$ cat src/rtl/eeprom_cmd_seq.sv
// Command sequencer for an RM25C256-style SPI EEPROM (mode 0).
// Launches one opcode/address/data frame per request and returns the read byte.
module eeprom_cmd_seq #(
  parameter int SER_LEN    = 8,
  parameter int ADDR_W     = 16,
  parameter int CSB_HI_CYC = 10
) (
  input  logic               clk,
  input  logic               reset,
  input  logic               req,
  input  logic [SER_LEN-1:0] op,
  input  logic [ADDR_W-1:0]  addr,
  input  logic [SER_LEN-1:0] wdata,
  output logic               busy,
  output logic               done,
  output logic               err,
  output logic [SER_LEN-1:0] rdata,
  output logic               csb,
  output logic [SER_LEN-1:0] inst,
  input  logic               sck,
  output logic               si,
  input  logic               so
);

  localparam int TX_W = 2*SER_LEN + ADDR_W;
  localparam int GW   = $clog2(CSB_HI_CYC + 1);

  typedef enum logic [2:0] {IDLE, ERR, SETUP, SHIFT, TAIL, GAP} state_t;
  state_t state, state_nx;

  logic               sck_q, rise, fall;
  logic [TX_W-1:0]    tx, dec_tx;
  logic [SER_LEN-1:0] rx, op_q;
  logic [5:0]         bit_cnt, n_out, n_tot, dec_out, dec_tot;
  logic               rd_op, dec_rd, dec_ok;
  logic [GW-1:0]      gap_cnt;
  logic               gap_last;

  assign rise     = sck & ~sck_q;
  assign fall     = ~sck & sck_q;
  assign gap_last = (gap_cnt == GW'(CSB_HI_CYC - 1));

  // Frame decode: tx is left-aligned so si always comes from the MSB.
  always_comb begin
    dec_ok  = 1'b1;
    dec_rd  = 1'b0;
    dec_out = 6'(SER_LEN);
    dec_tot = 6'(SER_LEN);
    dec_tx  = {op, {(TX_W-SER_LEN){1'b0}}};
    case (op)
      SER_LEN'(8'h06), SER_LEN'(8'h04), SER_LEN'(8'h60), SER_LEN'(8'hC7),
      SER_LEN'(8'hB9), SER_LEN'(8'hAB), SER_LEN'(8'h79): ;
      SER_LEN'(8'h05): begin
        dec_tot = 6'(2*SER_LEN);
        dec_rd  = 1'b1;
      end
      SER_LEN'(8'h01): begin
        dec_out = 6'(2*SER_LEN);
        dec_tot = 6'(2*SER_LEN);
        dec_tx  = {op, wdata, {ADDR_W{1'b0}}};
      end
      SER_LEN'(8'h03): begin
        dec_out = 6'(SER_LEN + ADDR_W);
        dec_tot = 6'(TX_W);
        dec_tx  = {op, addr, {SER_LEN{1'b0}}};
        dec_rd  = 1'b1;
      end
      SER_LEN'(8'h02): begin
        dec_out = 6'(TX_W);
        dec_tot = 6'(TX_W);
        dec_tx  = {op, addr, wdata};
      end
      // dummy byte is the zero tail of tx, counted as out bits
      SER_LEN'(8'h0B): begin
        dec_out = 6'(TX_W);
        dec_tot = 6'(TX_W + SER_LEN);
        dec_tx  = {op, addr, {SER_LEN{1'b0}}};
        dec_rd  = 1'b1;
      end
      default: dec_ok = 1'b0;
    endcase
  end

  always_ff @(posedge clk) begin
    if (reset) state <= IDLE;
    else       state <= state_nx;
  end

  always_comb begin
    state_nx = state;
    case (state)
      IDLE:    if (req) state_nx = dec_ok ? SETUP : ERR;
      ERR:     state_nx = IDLE;
      SETUP:   state_nx = SHIFT;
      SHIFT:   if (rise && (bit_cnt + 6'd1 == n_tot)) state_nx = TAIL;
      TAIL:    if (fall) state_nx = GAP;
      GAP:     if (gap_last) state_nx = IDLE;
      default: state_nx = IDLE;
    endcase
  end

  always_ff @(posedge clk) begin
    if (reset) begin
      sck_q   <= 1'b0;
      tx      <= '0;
      rx      <= '0;
      op_q    <= '0;
      bit_cnt <= '0;
      n_out   <= '0;
      n_tot   <= '0;
      rd_op   <= 1'b0;
      gap_cnt <= '0;
      rdata   <= '0;
    end else begin
      sck_q <= sck;
      case (state)
        IDLE: begin
          bit_cnt <= '0;
          if (req) begin
            op_q  <= op;
            tx    <= dec_tx;
            n_out <= dec_out;
            n_tot <= dec_tot;
            rd_op <= dec_rd;
          end
        end
        SHIFT: begin
          if (rise) begin
            bit_cnt <= bit_cnt + 6'd1;
            if (bit_cnt >= n_out) rx <= {rx[SER_LEN-2:0], so};
          end
          if (fall && bit_cnt < n_tot) tx <= tx << 1;
        end
        TAIL: gap_cnt <= '0;
        GAP: begin
          gap_cnt <= gap_cnt + GW'(1);
          // load one cycle early so rdata is already valid alongside done
          if (gap_cnt == GW'(CSB_HI_CYC - 2) && rd_op) rdata <= rx;
        end
        default: ;
      endcase
    end
  end

  always_comb begin
    busy = (state != IDLE);
    done = (state == ERR) || (state == GAP && gap_last);
    err  = (state == ERR);
    csb  = !(state == SETUP || state == SHIFT || state == TAIL);
    inst = busy ? op_q : '0;
    si   = !csb && (bit_cnt < n_out) && tx[TX_W-1];
  end

endmodule

$ cat config.mk
export PLATFORM = ihp-sg13g2
export DESIGN_NAME = eeprom_cmd_seq
export DESIGN_NICKNAME = d
export VERILOG_FILES = /design/src/rtl/eeprom_cmd_seq.sv
export SDC_FILE = /design/constraint.sdc
export NUM_CORES = 1
export LEC_CHECK = 0
export ABC_AREA = 1
export BUFFER_PORTS_ARGS = -buffer_cell sg13g2_buf_2
export CAP_MARGIN = 5
export CORE_ASPECT_RATIO = 1.75
export CORE_MARGIN = 20
export CORE_UTILIZATION = 50
export DETAILED_ROUTE_END_ITERATION = 6
export PLACE_DENSITY = 0.72
export SLEW_MARGIN = 25
export SYNTH_ARGS = -nofsm -noshare
export SYNTH_HDL_FRONTEND = slang
export SYNTH_SLANG_ARGS = --single-unit
$ cat constraint.sdc
create_clock -name clk -period 1.3 [get_ports clk]
set_clock_uncertainty 0.15 [all_clocks]
set_input_delay 0.195 -clock clk [delete_from_list [all_inputs] [get_ports clk]]
set_output_delay 0.195 -clock clk [all_outputs]
set_load 0.005 [all_outputs]
$ cat ihp-sg13g2_excerpts/config.mk
# From ihp-sg13g2/config.mk (excerpt)
# A value set with ?= is a default, which the design's own settings replace.
export DONT_USE_CELLS += \
sg13g2_lgcp_1 \
sg13g2_sighold \
sg13g2_slgcp_1 \
sg13g2_dfrbp_2
export IO_PLACER_V ?= Metal2
export IO_PLACER_H ?= Metal3
export MIN_ROUTING_LAYER    ?= Metal2
export MAX_ROUTING_LAYER    ?= Metal5
$ cat ihp-sg13g2_excerpts/tech.lef
# From ihp-sg13g2/lef/sg13g2_tech.lef (excerpt)
LAYER Metal1
  TYPE ROUTING ;
  DIRECTION HORIZONTAL ;
  PITCH 0.42 ;
  WIDTH 0.16 ;
END Metal1
LAYER Metal2
  TYPE ROUTING ;
  DIRECTION VERTICAL ;
  PITCH 0.48 ;
  WIDTH 0.20 ;
END Metal2
LAYER Metal3
  TYPE ROUTING ;
  DIRECTION HORIZONTAL ;
  PITCH 0.42 ;
  WIDTH 0.20 ;
END Metal3
LAYER Metal4
  TYPE ROUTING ;
  DIRECTION VERTICAL ;
  PITCH 0.48 ;
  WIDTH 0.20 ;
END Metal4
LAYER Metal5
  TYPE ROUTING ;
  DIRECTION HORIZONTAL ;
  PITCH 0.42 ;
  WIDTH 0.20 ;
END Metal5
# From ihp-sg13g2/lef/sg13g2_stdcell.lef (excerpt)
SITE CoreSite
  CLASS CORE ;
  SIZE 0.48 BY 3.78 ;
END CoreSite
$ cat ihp-sg13g2_excerpts/setRC.tcl
# From ihp-sg13g2/setRC.tcl (excerpt)
# Resistance in kohm and capacitance in pF, per um of wire. Final timing uses extracted values instead.
set_layer_rc -layer Metal2 -resistance 2.53519E-03 -capacitance 1.69121E-04
set_layer_rc -layer Metal3 -resistance 1.54329E-03 -capacitance 1.82832E-04
set_layer_rc -layer Metal4 -resistance 6.31424E-04 -capacitance 1.66454E-04
set_layer_rc -layer Metal5 -resistance 6.84051E-04 -capacitance 8.57431E-05
set_wire_rc -signal -resistance 2.07259E-03 -capacitance 1.73072E-04
set_wire_rc -clock -resistance 2.48603E-03 -capacitance 1.44812E-04
$ cat ihp-sg13g2_excerpts/cells.lib
/* Excerpt of the cell library that the flow read, with its values unchanged. Cells: for some kinds
   of gate, the type with the most instances after synthesis. It also covers part of the worst setup
   path after layout. Some of that path's arcs have their delay table, in full. Everything else is
   left out. */
/* ihp-sg13g2/lib/sg13g2_stdcell_typ_1p20V_25C.lib */
library (sg13g2_stdcell_typ_1p20V_25C) {
  delay_model : table_lookup;
  capacitive_load_unit (1,pf);
  leakage_power_unit : "1pW";
  time_unit : "1ns";
  voltage_unit : "1V";
  nom_temperature : 25;
  nom_voltage : 1.2;
  operating_conditions (sg13g2_stdcell_typ_1p20V_25C) {
    process : 1;
    temperature : 25;
    voltage : 1.2;
  }
  lu_table_template (TIMING_DELAY_7x7ds1) {
    variable_1 : input_net_transition;
    variable_2 : total_output_net_capacitance;
  }
  cell (sg13g2_a21oi_1) {
    area : 9.072;
    cell_leakage_power : 114.477;
    pin (Y) {
      direction : "output";
      function : "!((A1*A2)+B1)";
    }
    pin (A1) {
      direction : "input";
      capacitance : 0.00301392;
      rise_capacitance : 0.00298592;
      fall_capacitance : 0.00304192;
    }
    pin (A2) {
      direction : "input";
      capacitance : 0.00304949;
      rise_capacitance : 0.00309582;
      fall_capacitance : 0.00300316;
    }
    pin (B1) {
      direction : "input";
      capacitance : 0.00287829;
      rise_capacitance : 0.0029488;
      fall_capacitance : 0.00280779;
    }
  }
  cell (sg13g2_dfrbpq_1) {
    area : 48.9888;
    cell_leakage_power : 510.516;
    pin (Q) {
      direction : "output";
      function : "IQ";
    }
    pin (CLK) {
      direction : "input";
      capacitance : 0.00276968;
      rise_capacitance : 0.00296935;
      fall_capacitance : 0.00253673;
    }
    pin (D) {
      direction : "input";
      capacitance : 0.00141962;
      rise_capacitance : 0.00140953;
      fall_capacitance : 0.00142972;
    }
    pin (RESET_B) {
      direction : "input";
      capacitance : 0.00508666;
      rise_capacitance : 0.00509659;
      fall_capacitance : 0.00507838;
    }
    ff (IQ,IQN) {
      clear : "RESET_B'";
      clocked_on : "CLK";
      next_state : "D";
    }
  }
  cell (sg13g2_dfrbpq_2) {
    area : 50.8032;
    pin (Q) {
      direction : "output";
      function : "IQ";
      timing () {
        related_pin : "CLK";
        timing_sense : non_unate;
        timing_type : rising_edge;
        cell_fall (TIMING_DELAY_7x7ds1) {
          index_1 ("0.0186, 0.0966, 0.174, 0.3294, 0.6408, 1.263, 2.5074");
          index_2 ("0.001, 0.0468, 0.078, 0.1296, 0.216, 0.36, 0.6");
          values ( \
            "0.166796, 0.229169, 0.264228, 0.321604, 0.417295, 0.576601, 0.841756", \
            "0.204373, 0.266674, 0.301771, 0.359087, 0.454836, 0.614001, 0.879566", \
            "0.229688, 0.291984, 0.327085, 0.384473, 0.480137, 0.639458, 0.904642", \
            "0.266348, 0.328652, 0.363775, 0.42114, 0.516847, 0.676008, 0.941281", \
            "0.317347, 0.379652, 0.414753, 0.472102, 0.567793, 0.727, 0.992259", \
            "0.386113, 0.448498, 0.483598, 0.540978, 0.636648, 0.795895, 1.06114", \
            "0.47277, 0.535037, 0.570129, 0.627507, 0.723248, 0.882508, 1.14765" \
          );
        }
      }
    }
    pin (CLK) {
      direction : "input";
      capacitance : 0.00277906;
      rise_capacitance : 0.00297907;
      fall_capacitance : 0.00254571;
    }
    pin (D) {
      direction : "input";
      capacitance : 0.00142328;
      rise_capacitance : 0.00141333;
      fall_capacitance : 0.00143324;
    }
    pin (RESET_B) {
      direction : "input";
      capacitance : 0.00513072;
      rise_capacitance : 0.00514108;
      fall_capacitance : 0.00512209;
    }
    ff (IQ,IQN) {
      clear : "RESET_B'";
      clocked_on : "CLK";
      next_state : "D";
    }
  }
  cell (sg13g2_inv_2) {
    area : 7.2576;
    pin (Y) {
      direction : "output";
      function : "!(A)";
      timing () {
        related_pin : "A";
        timing_sense : negative_unate;
        timing_type : combinational;
        cell_rise (TIMING_DELAY_7x7ds1) {
          index_1 ("0.0186, 0.0966, 0.174, 0.3294, 0.6408, 1.263, 2.5074");
          index_2 ("0.001, 0.0468, 0.078, 0.1296, 0.216, 0.36, 0.6");
          values ( \
            "0.0178818, 0.0843021, 0.127549, 0.198992, 0.318416, 0.517816, 0.849262", \
            "0.0336635, 0.126716, 0.171697, 0.243441, 0.362913, 0.562381, 0.893961", \
            "0.0413265, 0.160105, 0.210484, 0.285225, 0.40538, 0.604393, 0.936297", \
            "0.0504743, 0.212087, 0.275556, 0.362528, 0.490817, 0.692684, 1.02415", \
            "0.0607632, 0.287058, 0.372857, 0.486796, 0.641531, 0.862875, 1.20346", \
            "0.0707555, 0.383972, 0.507, 0.661913, 0.86813, 1.14253, 1.5285", \
            "0.0768273, 0.504002, 0.678295, 0.903117, 1.18919, 1.56176, 2.05379" \
          );
        }
      }
    }
    pin (A) {
      direction : "input";
      capacitance : 0.00567488;
      rise_capacitance : 0.0057764;
      fall_capacitance : 0.00557335;
    }
  }
  cell (sg13g2_nor2_2) {
    area : 10.8864;
    pin (Y) {
      direction : "output";
      function : "!(A+B)";
      timing () {
        related_pin : "B";
        timing_sense : negative_unate;
        timing_type : combinational;
        cell_rise (TIMING_DELAY_7x7ds1) {
          index_1 ("0.0186, 0.0966, 0.174, 0.3294, 0.6408, 1.263, 2.5074");
          index_2 ("0.001, 0.0234, 0.039, 0.0648, 0.108, 0.18, 0.3");
          values ( \
            "0.0310609, 0.0993172, 0.144975, 0.219761, 0.344584, 0.552478, 0.899323", \
            "0.0515849, 0.133242, 0.179925, 0.255235, 0.380412, 0.588677, 0.935714", \
            "0.062146, 0.161613, 0.212425, 0.289809, 0.415365, 0.623506, 0.970105", \
            "0.0767924, 0.204997, 0.266687, 0.354271, 0.486423, 0.696637, 1.04305", \
            "0.0960221, 0.26652, 0.346924, 0.456857, 0.612191, 0.839146, 1.19266", \
            "0.121341, 0.34647, 0.454533, 0.599503, 0.797765, 1.07213, 1.46405", \
            "0.153764, 0.45101, 0.594452, 0.790402, 1.05603, 1.41106, 1.90204" \
          );
        }
      }
    }
    pin (A) {
      direction : "input";
      capacitance : 0.00580332;
      rise_capacitance : 0.0057576;
      fall_capacitance : 0.00584904;
    }
    pin (B) {
      direction : "input";
      capacitance : 0.00560432;
      rise_capacitance : 0.00575112;
      fall_capacitance : 0.00545751;
    }
  }
  cell (sg13g2_o21ai_1) {
    area : 9.072;
    cell_leakage_power : 126.64;
    pin (Y) {
      direction : "output";
      function : "!((A1+A2)*B1)";
    }
    pin (A1) {
      direction : "input";
      capacitance : 0.00337155;
      rise_capacitance : 0.00346418;
      fall_capacitance : 0.00327892;
    }
    pin (A2) {
      direction : "input";
      capacitance : 0.0033406;
      rise_capacitance : 0.00352754;
      fall_capacitance : 0.00315366;
    }
    pin (B1) {
      direction : "input";
      capacitance : 0.00320963;
      rise_capacitance : 0.00329962;
      fall_capacitance : 0.00311964;
    }
  }
}
The excerpt's cells in the synthesized netlist.
Instances and area: dfrbpq_1 (number 77, total area 3772.1 um2); a21oi_1 (number 73, total area 662.3 um2); o21ai_1 (number 62, total area 562.5 um2); nor2_2 (number 8, total area 87.1 um2); inv_2 (number 1, total area 7.3 um2); types not in the excerpt (22) (number 311, total area 2626.3 um2); total (number 532, total area 7717.5 um2).

Cell delays on the worst setup path of the routed design. Extracted parasitics: loads include the wires, and delays are computed at the effective capacitance, not at the whole load.

Path type: reg2out. Launch clock arrival: 0.2894 ns.

Arc by arc: dfrbpq_2 (timing arc CLK to Q, edge in and out rise to fall, input wire delay 0.0000 ns, slew at the input 0.0271 ns, fanout 2, load 0.0190 pF, arc delay 0.1952 ns); buf_2 (timing arc A to X, edge in and out fall to fall, input wire delay 0.0001 ns, slew at the input 0.0418 ns, fanout 1, load 0.0078 pF, arc delay 0.0810 ns); nor2_2 (timing arc B to Y, edge in and out fall to rise, input wire delay 0.0001 ns, slew at the input 0.0257 ns, fanout 2, load 0.0096 pF, arc delay 0.0595 ns); nand2_2 (timing arc A to Y, edge in and out rise to fall, input wire delay 0.0001 ns, slew at the input 0.0586 ns, fanout 2, load 0.0106 pF, arc delay 0.0618 ns); inv_2 (timing arc A to Y, edge in and out fall to rise, input wire delay 0.0001 ns, slew at the input 0.0485 ns, fanout 2, load 0.0191 pF, arc delay 0.0541 ns); buf_8 (timing arc A to X, edge in and out rise to rise, input wire delay 0.0002 ns, slew at the input 0.0495 ns, fanout 2, load 0.0261 pF, arc delay 0.0807 ns); buf_16 (timing arc A to X, edge in and out rise to rise, input wire delay 0.0003 ns, slew at the input 0.0272 ns, fanout 8, load 0.0689 pF, arc delay 0.0720 ns); nor2_2 (timing arc B to Y, edge in and out rise to fall, input wire delay 0.0039 ns, slew at the input 0.0309 ns, fanout 1, load 0.0078 pF, arc delay 0.0322 ns); buf_2 (timing arc A to X, edge in and out fall to fall, input wire delay 0.0001 ns, slew at the input 0.0291 ns, fanout 1, load 0.0080 pF, arc delay 0.0753 ns).

Arrival: 1.0063 ns. Required time: 0.9550 ns. Path slack: -0.0513 ns.

==> reports/qor.txt <==
CTS clk-pin slew, worst paths: 0.03 ns
Core area: 0.01486 mm^2
Average routed wire per standard cell: 21.02 um
Slowest cell on crit path: dfrbpq_2
Total iterations of the first detailed-routing run: 5
Placer Congestion: 0.5154
N_taps: 0
FMAX: 0.7400 GHz
Final period util: 103.9%
Total track usage: 8.211%
R2R Path Start: state[1]
CTS root buf: buf_8
Post-synthesis mux area share: 0%
Reg2reg path depth: 11
CTS tree: done
Tightest Pin Transition: 0.1939 ns
Min Hold Slack: 0.02228 ns
Netlist cell types: 27
Antenna Nets Post-Route: 0
Critical Path Source Type: flop
CP arrival: 1.01 ns
CP max FO: 8
Vias per cell: 5.528
Final setup fails: 13
Fillers: 676
Sequential area share after synthesis: 48.88%
R2R Setup Slk: -0.04 ns
P_leak: 326.6 nW
Die height: 204.4 um
Final WL: 16480 um
Worst Path Required: 0.95 ns
CP Launch Point: state[1]
Simple-gate share of the synthesized area: 21.07%
# rows: 42
Via Count: 4334
Largest net degree at the start of global routing: 17
VDD IR max: 11.69 mV
TritonCTS buffer count: 17
Antenna violations before repair: 0
P per Cell Area: 828.1 mW/mm^2
RSZ-0062 raised after global routing: true
Area contributors post-synth: dfrbpq_1, a21oi_1, o21ai_1
Final WS setup: -0.05129 ns
Mapped Area: 0.007718 mm^2
Largest family of logic cells by synthesized area: simple AND/OR/NAND/NOR gates
Xor/xnor share of the synthesized area: 0.3762%
Area Growth Syn to Fin: 42.81%
Run status: complete, but fails checks
Failing checks: fanout limit, setup timing
Setup CP Type: reg -> out
CP endpoint: inst[1]
Terminus of the critical flop-to-flop path: tx[23]
Finished Layout Cells: 784
Hold WC Path Type: in -> reg
Largest area contributor in the netlist: dfrbpq_1
Worst slew margin: 92.27%
H-tree levels: 4
Clk sinks: 77
Ant. Diodes: 0
I/O pin cnt: 58
Crit-path cells: buf_2 > nor2_2 > nand2_2 > inv_2 > buf_8 > buf_16 > nor2_2 > buf_2
Final Critical Period: 1.351 ns
Residual DRC: 0
Worst skew pair latency: 0.30 ns
Crit end category: output pin
Final hold viol count: 0
CTS max path bufs: 2
Slowest stage delay, CP: 0.20 ns
Die Footprint: 0.02737 mm^2
DP HPWL: 12240 um
Initial Utilization: 51.94%
Number of global-route vias before repair: 4046
Final-stage net count: 820
Die width: 133.9 um
Port bufs: 57
Total gr overflow: 0
Yosys warning count: 1
Max Cap Viol: 0
Global-route wire length before repair: 24980 um
Share of the synthesized area in the top cell type: 48.88%
Complex-gate fraction of the synthesized area: 20.09%
Synthesized flop and latch total: 77
Mapped Cells: 532
DR iter-0 viols: 287
Slew Limit Fails: 0
Syn avg cell area: 14.51 um^2
Max-fanout violation count: 1
Layout cell share with drive strength beyond 1: 24.23%
DP Cell Count: 733
-- placed cells by master (no fill, tap or decap), types with 21 or more instances in the layout --
master	count
nand3_1	30
nor2_2	21
tiehi	77
o21ai_1	62
a21oi_1	72
nor2b_1	33
a22oi_1	25
inv_1	56
buf_1	74
dfrbpq_1	70
nand2_1	32
nor2_1	36
buf_16	25
buf_2	80
-- cells by family after synthesis --
family	after synthesis
buffers and inverters	96
other	1
DFF	77
and+or+nand+nor	192
xor gates and xnor gates	2
AOI/OAI and AO/OA	164
-- report_power, final --
part           internal, W  switching [W]
clock network      0.00185       0.000762
logic              0.00135        0.00116
registers          0.00384       0.000174
total              0.00703        0.00209
-- Yosys cell counts --
cell	number
dfrbpq_1	77
a21oi_1	73
o21ai_1	62
inv_1	60
nor2_1	49
nand2_1	39
nor2b_1	37
nand3_1	30
a22oi_1	25
nor3_1	14
buf_1	12
buf_4	10
nor2_2	8
buf_2	7
nand2_2	6
buf_8	3
inv_4	3
nand2b_1	3
a21o_1	2
a221oi_1	2
nand4_1	2
nor4_1	2
xnor2_1	2
inv_2	1
nand3b_1	1
nor3_2	1
tiehi	1
-- through the flow --
| step | power [W] | area (um^2) | setup WS, ns | TNS (ns) | utilization [%] |
|---|---|---|---|---|---|
| 3_5_place_dp | 0.005683 | 9297 | -0.04632 | -0.2431 | 62.56 |
| 2_1_floorplan | 0.005052 | 8270 | 0.05729 | 0 | - |
| 4_1_cts | 0.008569 | 10340 | -0.06544 | -0.5389 | 69.58 |
| 3_3_place_gp | 0.005621 | 9290 | -0.02298 | -0.05896 | 62.52 |
| 5_1_grt | 0.009523 | 11020 | -0.1323 | -2.963 | 74.18 |
| 6_report | 0.009128 | 11020 | -0.05129 | -0.4704 | 74.18 |
-- worst max-delay path, delay by kind of cell, from the launching register on --
family,cells,cell delay [ns]
buffers and inverters,5,0.36
flip-flops,1,0.20
AND/OR/NAND/NOR,3,0.15
-- flip-flops by register name (all words and copies together) (netlist names) --
name	flops
state	3
tx	32
n_tot	3
op_q	8
n_out	3
sck_q	1
bit_cnt	6
gap_cnt	4
rdata	8
rd_op	1
rx	8
-- cell type report --
| type | count | area [um^2] | area share, % |
|---|---|---|---|
| Multi-Input combinational cell | 358 | 3338 | 30.29 |
| Timing Repair Buffer | 188 | 2195 | 19.92 |
| Clock inverter | 3 | 16.33 | 0.1481 |
| Tie cell | 77 | 558.8 | 5.070 |
| Clock buffer | 17 | 749.3 | 6.798 |
| Sequential cell | 77 | 3785 | 34.34 |
| Inverter | 64 | 379.2 | 3.440 |
-- routing by layer --
layer   routed length, um  share of wire (%)  track usage (%)  vias up
Metal1                  -                  -                -     2275
Metal2               9564                 58            24.29     1872
Metal5                 28               0.17                0        -
Metal3               5546                 34            9.705      183
Metal4               1341                8.1           0.7179        4
-- worst min path at each step --
| stage | startpoint | endpoint | slack [ns] | cells past startpoint |
|---|---|---|---|---|
| final | addr[13] | tx[21] | 0.02 | 4 |
| after global routing | addr[7] | tx[15] | -0.002 | 4 |
| after CTS | op[0] | op_q[0] | 0.004 | 3 |
| after detailed placement | rdata[2] | rdata[2] | 0.13 | 2 |
| after global placement | rdata[3] | rdata[3] | 0.12 | 2 |
| after floorplan | rx[7] | rx[7] | 0.12 | 2 |
-- timing repair --
| item | CTS | global route |
|---|---|---|
| gates resized for setup | 37 | 67 |
| hold buffers | 3 | 1 |
| hold endpoints to repair | 4 | 1 |
| setup endpoints to repair | 20 | 70 |
| pin swaps | 7 | 33 |
| setup buffers | 8 | 23 |
Note: power is estimated with default switching activity, not from simulation.
